--- src/rtl/layer_seq_ctrl.sv ---
// Sequencer for one MVM layer: loads the x vector, walks x-memory/weight ROM per row,
// steers the MAC accumulator and hands each row result downstream with valid/ready.
module layer_seq_ctrl #(
   parameter int M   = 32,
   parameter int N   = 64,
   parameter int AXW = $clog2(N),
   parameter int AWW = $clog2(M*N)
) (
   input  logic           clk,
   input  logic           reset,
   input  logic           s_valid_x,
   output logic           s_ready_x,
   output logic           m_valid_y,
   input  logic           m_ready_y,
   output logic           wr_en_x,
   output logic [AXW-1:0] addr_x,
   output logic [AWW-1:0] addr_w,
   output logic           clear_acc,
   output logic           en_acc
);

   localparam int RW = (M > 1) ? $clog2(M) : 1;
   localparam logic [AXW-1:0] COL_LAST = AXW'(N-1);
   localparam logic [RW-1:0]  ROW_LAST = RW'(M-1);

   typedef enum logic [1:0] {LOAD, COMPUTE, DRAIN, OUT} state_t;

   state_t         state;
   logic [AXW-1:0] col;
   logic [RW-1:0]  row;
   logic [AXW-1:0] addr_x_r;
   logic [AWW-1:0] addr_w_r;
   logic           en_r, clr_r, mv_r;

   // addr_w is kept as a running counter: row*N+col advances by one per column,
   // and the step from the last column of a row to the next row is also +1.
   always_ff @(posedge clk) begin
      if (!reset) begin
         state    <= LOAD;
         col      <= '0;
         row      <= '0;
         addr_x_r <= '0;
         addr_w_r <= '0;
         en_r     <= 1'b0;
         clr_r    <= 1'b0;
         mv_r     <= 1'b0;
      end else begin
         en_r  <= (state == COMPUTE);
         clr_r <= (state == COMPUTE) && (col == '0);
         case (state)
            LOAD: begin
               if (s_valid_x) begin
                  if (col == COL_LAST) begin
                     col      <= '0;
                     row      <= '0;
                     addr_x_r <= '0;
                     addr_w_r <= '0;
                     state    <= COMPUTE;
                  end else begin
                     col      <= col + AXW'(1);
                     addr_x_r <= col + AXW'(1);
                  end
               end
            end
            COMPUTE: begin
               if (col == COL_LAST) begin
                  col   <= '0;
                  state <= DRAIN;
               end else begin
                  col      <= col + AXW'(1);
                  addr_x_r <= col + AXW'(1);
                  addr_w_r <= addr_w_r + AWW'(1);
               end
            end
            DRAIN: begin
               mv_r  <= 1'b1;
               state <= OUT;
            end
            OUT: begin
               if (m_ready_y) begin
                  mv_r     <= 1'b0;
                  addr_x_r <= '0;
                  if (row == ROW_LAST) begin
                     row      <= '0;
                     addr_w_r <= '0;
                     state    <= LOAD;
                  end else begin
                     row      <= row + RW'(1);
                     addr_w_r <= addr_w_r + AWW'(1);
                     state    <= COMPUTE;
                  end
               end
            end
            default: state <= LOAD;
         endcase
      end
   end

   // Everything is forced low while reset is held, even before the first reset edge.
   assign s_ready_x = reset & (state == LOAD);
   assign wr_en_x   = s_valid_x & s_ready_x;
   assign m_valid_y = reset & mv_r;
   assign en_acc    = reset & en_r;
   assign clear_acc = reset & clr_r;
   assign addr_x    = reset ? addr_x_r : '0;
   assign addr_w    = reset ? addr_w_r : '0;

endmodule

--- config.mk ---
export PLATFORM = asap7
export DESIGN_NAME = layer_seq_ctrl
export DESIGN_NICKNAME = d
export VERILOG_FILES = /design/src/rtl/layer_seq_ctrl.sv
export SDC_FILE = /design/constraint.sdc
export NUM_CORES = 1
export LEC_CHECK = 0
export ABC_AREA = 1
export BUFFER_PORTS_ARGS = -buffer_cell BUFx2_ASAP7_75t_R
export CAP_MARGIN = 20
export CORE_ASPECT_RATIO = 0.75
export CORE_MARGIN = 1
export CORE_UTILIZATION = 55
export CORNER = WC
export DETAILED_ROUTE_END_ITERATION = 6
export HOLD_SLACK_MARGIN = 2.0
export PLACE_DENSITY = 0.79
export SETUP_SLACK_MARGIN = 40.0
export SYNTH_ARGS = -nofsm -noshare
export SYNTH_HDL_FRONTEND = slang
export SYNTH_SLANG_ARGS = --single-unit
--- constraint.sdc ---
# times in ps, capacitances in fF
create_clock -name clk -period 640 [get_ports clk]
set_input_delay 192 -clock clk [delete_from_list [all_inputs] [get_ports clk]]
set_output_delay 192 -clock clk [all_outputs]
set_load 5 [all_outputs]
## After elaboration in Yosys (flattened, before gate mapping)

Cells that the tools add are included.

- Bits in registers: 33
- Output and inout port bits: 22

- Add/subtract/negate cells: 3
- Equality and inequality tests: 10
- Multiplexer cells: 27
- Bitwise logic cells: 5
- Reduce and logical (&&, ||, !) cells: 13

Operators with widths:

| cell | number |
|---|---|
| 11-bit two-way mux | 6 |
| 11-bit one-hot mux with 3 select lines | 1 |
| 6-bit two-way mux | 5 |
| 5-bit two-way mux | 4 |
| 6-bit one-hot mux with 3 select lines | 1 |
| 6-bit one-hot mux with 2 select lines | 1 |
| 4-bit AND reduction | 3 |
| 11-bit by 1-bit adder with 11-bit output (second input constant) | 1 |
| 5-bit one-hot mux with 2 select lines | 1 |
| 2-bit two-way mux | 4 |
| 2-bit != test (second input constant) | 4 |
| 2-bit one-hot mux with 4 select lines | 1 |
| 6-bit by 1-bit adder with 6-bit output (second input constant) | 1 |
| 6-bit equality test (second input constant) | 1 |
| 6-bit logical NOT | 1 |
| 2-bit nonzero test | 3 |
| 5-bit by 1-bit adder with 5-bit output (second input constant) | 1 |
| 1-bit bitwise AND | 5 |
| 5-bit equality test (second input constant) | 1 |
| 5-bit AND reduction | 1 |
| 2-bit equality test (second input constant) | 2 |
| 2-bit AND reduction | 2 |
| 3-bit nonzero test | 1 |
| 2-bit by 1-bit equality test with 1-bit output (second input constant) | 1 |
| 5 further kinds | 6 |

## Logic depth before layout (Yosys ltp)

Gate-level depths: netlist of the first run.

- Word-level depth: 4
- Mapped depth: 10
- Mapped depth without buffers: 8

## Least setup slack after synthesis of the first run

Ideal clock, no wire load.

- Kind: input-to-output
- From: input port reset
- To: output port addr_w[1]
- Arrival: 453.3 ps
- Data required time: 448.0 ps
- Path slack: -5.3 ps
- Cell stages on the path: 5
- Path buffers: 3
- Cell sequence: BUFx3 > INVx2 > BUFx2 > BUFx2 > NOR2x1

- Longest elaborated chain between the ends: 1

RTL lines:

| what | RTL line | RTL |
|---|---|---|
| from (decl) | 10 | `input logic reset,` |
| 11-bit two-way mux | 106 | `assign addr_w = reset ? addr_w_r : '0;` |
| to (decl) | 17 | `output logic [AWW-1:0] addr_w,` |

Every way passes these cells.

## Worst setup path in the final report of the first run

- From: input port reset
- To: output port addr_x[0]

- Longest elaborated chain between the ends: 1

RTL lines:

| what | RTL line | RTL |
|---|---|---|
| 6-bit two-way mux | 105 | `assign addr_x = reset ? addr_x_r : '0;` |
| to (decl) | 16 | `output logic [AXW-1:0] addr_x,` |

Every way passes these cells.

==> metrics.yaml, run 1 <==
outcome: "completed"
die_area_um2: 89.35
ctsResizeCount: 0
tns_ps: 0
drtAntennaViolNets: 0
async_reset_ff_share_pct: 0
tightest_slew_ps: 227.7
grt_pass1_vias: 1902
insertion_delay_ps: 78
fin_crit_sh_pct: 90.37
grt_util_m2_pct: 18.84
row_count: 23
ys.warnings.count: 1
ys_seq_elements: 33
synthXorXnorAreaFrac_pct: 3.691
synth_fp_nets: 255
yosysUniqueCellTypes: 32
yosys.area_share.simple_pct: 36.43
start_util_pct: 57.40
clk_pin_slew_ps: 51
drv_slew: 0
wl_per_cell_um: 1.548
wl_m4_um: 45
track_usage_pct: 7.526
dr.pass1.iters: 3
cts_setup_buffers: 0
use_m3_pct: 13.55
worstPathMaxFanout: 21
grt_max_degree: 22
drtIter0Drc: 46
syn_area_per_cell_um2: 0.1212
core_um2: 52.98
synth_fa_ha_area_share_pct: 0
place_congestion: 0.5239
cts_hold_buf: 0
finalHoldViolCount: 0
required_ps: 448
grt_use_m4_pct: 2.740
cts-buffers-inserted: 5
antenna_cells: 0
drive_gt1_share_pct: 29.82
die_h_um: 8.440
drc: 0
die_w_um: 10.59
ys_seq_area_share_pct: 31.64
syn_to_final_growth_pct: 11.74
wl_um: 497
max_freq_mhz: 1729
pre_cts_ws_ps: 61.85
vias: 1973
synthFlopType: "DFFHQNx1"
p_leak_nw: 440.6
rsz0062_at_grt: "no"
end_kind: "primary output"
num_io_pins: 26
dr_wl_m3_um: 219
portBuffers: 25
vias_per_cell: 6.146
m2Wirelength_um: 223
cp-start-kind: "input port"
synth_comb_area_leader: "simple AND/OR/NAND/NOR gates"
min_path_type: "register to register"
fin_skew_ps: 8.429
cp_data_arrival_time_ps: 386
crit_type: "input port to primary output"
layout_setup_ws_ps: 61.63
cap_viol_max_count: 0
hpwl_um: 379.9
cts.htree.levels: 2
syn_inst: 251
root_buffer: "BUFx2"
synth-compound-area-share_pct: 19.22
nNetsFinal: 278
peakVddDrop_uv: 1312
cts_tree: "built"
clockBufferDepth: 2
maxSlewHeadroom_pct: 28.85
power.density_nw_per_um2: 2652
fin_crit_ps: 578.4
grt-ovfl-total: 0
cts_sinks: 33
finalSetupViolations: 0
synthesis.area_um2: 30.41
grt.busiest_layer: "M2"
grt_pass1_wl_um: 868
[critical path, cell delays in order]
cell,delay [ps]
BUFx2,33
INVx3,25
BUFx6f,53
NOR2x1,31
BUFx2,47
[stage by stage]
step | total power, mW | cell area [µm²] | utilization (%) | hold WS (ps) | cells
global route | 0.09215 | 33.99 | 64.14 | 109.3 | 321
global placement | 0.05965 | 33.18 | 62.63 | 104.0 | 313
floorplan | 0.05840 | 31.03 | - | 105.0 | 251
CTS | 0.09031 | 33.99 | 64.14 | 105.3 | 321
finish | 0.09012 | 33.99 | 64.14 | 105.5 | 321
detailed placement | 0.05965 | 33.18 | 62.63 | 104.6 | 313
[final cells by class]
cell class,instances,area [µm²]
Timing Repair Buffer,28,2.158
Sequential cell,33,9.623
Tap cell,46,1.341
Inverter,30,1.487
Clock buffer,8,0.8019
Fill cell,292,19.00
Multi-Input combinational cell,176,18.57
[final timing paths]
path | depth (start not counted) | to | slack, ps | startpoint
setup / recovery | 5 | addr_x[0] | 62 | reset
hold / removal | 2 | addr_x_r[0] | 105 | addr_x_r[0]
setup reg to reg | 7 | addr_w_r[5] | 176 | state[1]
hold reg to reg | 2 | addr_x_r[0] | 105 | addr_x_r[0]
[placed cells by master, fill, tap and decap left out, types with 2 or more instances in the layout]
master    instances
AOI21x1          18
NAND2x2           3
NOR2x1           35
DFFHQNx1         33
AND2x2            9
OR3x1             3
OAI21x1           9
AND3x1           12
XOR2x2            6
INVx3             2
AO21x1           11
BUFx4f            2
NAND3x1           2
OA21x2            3
NAND2x1          34
AOI211x1          3
AO22x1            4
INVx1            25
NOR2x2           14
OR2x2             3
BUFx2            31
[registers in the layout, summed over array words and instances, names as in the netlist]
signal	count
addr_w_r	11
addr_x_r	6
col	6
row	5
state	2
clr_r	1
en_r	1
mv_r	1
[cells in the mapped netlist, drive strengths merged (4+ instances only)]
| cell | number | share of area, % |
|---|---|---|
| INV | 30 | 4.8 |
| AND3 | 12 | 3.5 |
| AO21 | 11 | 3.2 |
| NOR2 | 49 | 15 |
| DFFHQN | 33 | 32 |
| AO22 | 4 | 1.7 |
| AOI21 | 18 | 6.9 |
| AND2 | 10 | 3.1 |
| XOR2 | 6 | 3.2 |
| BUF | 12 | 4.2 |
| NAND2 | 37 | 11 |
| OAI21 | 9 | 3.5 |
[layer usage]
layer  vias up  share of wire [%]
M7           -                  0
M6           0                  0
M5           0                1.8
M4          15                9.1
M3          97                 44
M2        1023                 45
M1         838                  -
[power breakdown]
part | switching [mW] | total [mW] | internal (mW)
Clock | 0.0168 | 0.0326 | 0.0158
Combinational | 0.00512 | 0.00819 | 0.00273
Sequential | 0.000719 | 0.0494 | 0.0486
Total | 0.0226 | 0.0901 | 0.0670
[cell families (layout without fill, tap and decap cells)]
group,count (synthesis),in the layout
AO/OA/AOI/OAI,51,51
XOR/XNOR,7,7
buffers and inverters,42,66
flip-flops,33,33
AND/OR/NAND/NOR,118,118
Note: power is estimated with default switching activity, not from simulation.
==> run 2: changes to the inputs <==
--- a/config.mk
+++ b/config.mk
@@ -14,7 +14,7 @@
 export CORNER = WC
 export DETAILED_ROUTE_END_ITERATION = 6
 export HOLD_SLACK_MARGIN = 2.0
-export PLACE_DENSITY = 0.79
+export PLACE_DENSITY = 0.77
 export SETUP_SLACK_MARGIN = 40.0
 export SYNTH_ARGS = -nofsm -noshare
 export SYNTH_HDL_FRONTEND = slang
==> run 2 against run 1 <==
Effect of this change:
- non-clock buffer count up 1
- critical path depth unchanged
- wire length down 1.8%
- hold slack lost 0.38 ps
- critical endpoint is now addr_w[7]
- largest power group unchanged
==> metrics.yaml, run 2 (same netlist as run 1, synthesis figures left out) <==
path_cells: "BUFx2, INVx3, BUFx6f, NOR2x2, BUFx2"
max_freq_mhz: 1667  # -3.6%
drive_gt1_share_pct: 30.07  # +0.25 points
drc: 0  # unchanged
power.density_nw_per_um2: 2639  # -0.49%
vias: 1999  # +1.3%
root_buffer: "BUFx2"
top_regs: "addr_w_r: 11 flops, addr_x_r: 6 flops, col: 6 flops"
cp_data_arrival_time_ps: 408  # +22 ps
postPlaceCellArea_um2: 33.29  # +0.31%
grt_max_degree: 17  # -23%
grt_pass1_wl_um: 821  # -5.4%
slowest_delay_ps: 57  # +4 ps
cp-start-kind: "input port"
num_io_pins: 26  # unchanged
seq_power_share_pct: 54.7  # about the same
largest_register_ffs: 11  # unchanged
end_kind: "primary output"
cts_sinks: 33  # unchanged
cap_viol_max_count: 0  # unchanged
cts.htree.levels: 2  # unchanged
hpwl_um: 361.9  # -4.7%
tns_ps: 0  # unchanged
cpMostUsedCell: "BUFx2"
grt-ovfl-total: 0  # unchanged
swShare_pct: 25.02  # -0.094 points
cp_slowest_cell: "BUFx6f"
cts-buffers-inserted: 5  # unchanged
antenna_cells: 0  # unchanged
p_comb_share_pct: 9.3  # +0.2 points
die_area_um2: 89.35  # unchanged
die_h_um: 8.440  # unchanged
fin_util_pct: 64.56  # +0.41 points
vias_per_cell: 6.208  # +1.0%
fin_skew_ps: 7.221  # -1.208 ps
finalHoldViolCount: 0  # unchanged
power_mw: 0.09025  # +0.15%
fin_area_um2: 34.20  # +0.64%
fin_crit_ps: 600.1  # +21.68 ps
drtIter0Drc: 22  # -52%
dr.pass1.iters: 3  # unchanged
grt_pass1_vias: 1827  # -3.9%
row_count: 23  # unchanged
clock_power_share_pct: 36.0  # about the same
rsz0062_at_grt: "yes"
finalSetupViolations: 0  # unchanged
min_path_type: "register to register"
cts_setup_buffers: 0  # unchanged
peakVddDrop_uv: 1033  # -21%
outcome: "completed"
layout_commonest_cell: "NOR2x1"
start_util_pct: 57.40  # unchanged
core_um2: 52.98  # unchanged
wl_um: 488  # -1.8%
fin_crit_sh_pct: 93.76  # +3.4 points
portBuffers: 25  # unchanged
intPower_mw: 0.06722  # +0.27%
nNetsFinal: 279  # +0.36%
p_leak_nw: 446.4  # +1.3%
place_congestion: 0.5217  # -0.42%
insertion_delay_ps: 77  # about the same
syn_to_final_growth_pct: 12.46
tightest_slew_ps: 198.6  # -29.07 ps
worstPathMaxFanout: 13  # -38%
die_w_um: 10.59  # unchanged
track_usage_pct: 7.280  # -0.25 points
crit_type: "input port to primary output"
wl_per_cell_um: 1.516  # -2.1%
layout_common_cells: "NOR2x1 (35), NAND2x1 (34), DFFHQNx1 (33), BUFx2 (32), INVx1 (25)"
drtAntennaViolNets: 0  # unchanged
clk_pin_slew_ps: 50  # about the same
required_ps: 448  # about the same
top_register: "addr_w_r"
maxSlewHeadroom_pct: 37.93  # +9.1 points
cts_tree: "built"
fin_hold_ws_ps: 105.1  # -0.3830 ps
power_switching_mw: 0.02258  # -0.23%
clockBufferDepth: 2  # unchanged
drv_slew: 0  # unchanged
-- run 2: changes by cell type in the layout (fill, tap and decap cells not counted), sizes merged --
cell,before,now
BUF,36,37
-- run 2: worst max-delay path, delay by kind of cell --
family                 cells  cell delay, ps
buffers and inverters      4             186
AND/OR/NAND/NOR            1              21
-- run 2: area by class of cell --
cell class | count | area, µm²
multi-input cells | 176 | 18.57
repair buffers | 29 | 2.377
well taps | 46 | 1.341
clock buffers | 8 | 0.8019
fillers | 296 | 18.78
inverters | 30 | 1.487
flip-flops and latches | 33 | 9.623
-- run 2: worst paths after layout --
check | start | to | slack, ps | cells after the start
max | reset | addr_w[7] | 40 | 5
min reg2reg | mv_r | mv_r | 105 | 2
max reg2reg | state[1] | addr_w_r[1] | 190 | 7
min | mv_r | mv_r | 105 | 2
-- run 2: power groups by stage --
stage	clock network (mW)	logic, mW	registers (mW)
final	0.0325	0.00842	0.0494
after global routing	0.0343	0.00884	0.0494
after CTS	0.0327	0.00822	0.0494
after detailed placement	0	0.00820	0.0515
after global placement	0	0.00815	0.0515
after floorplan	0	0.00700	0.0514
-- run 2: timing repair --
action,in CTS,in global routing
hold buffers,0,0
gates resized for setup,0,1
endpoints found under the setup margin,0,2
-- run 2: layer usage --
layer	wire length [µm]	vias up	track usage, %
M6	0	0	0
M1	-	840	-
M7	0	-	0
M2	218	1060	18.01
M5	12	0	2.514
M4	49	19	3.196
M3	206	80	12.08
-- run 2: per-stage QoR --
| step | setup WS (ps) | cells |
|---|---|---|
| 2_1_floorplan | 41.77 | 251 |
| 3_3_place_gp | 50.91 | 314 |
| 3_5_place_dp | 46.68 | 314 |
| 4_1_cts | 46.80 | 322 |
| 5_1_grt | 31.26 | 322 |
| 6_report | 39.95 | 322 |
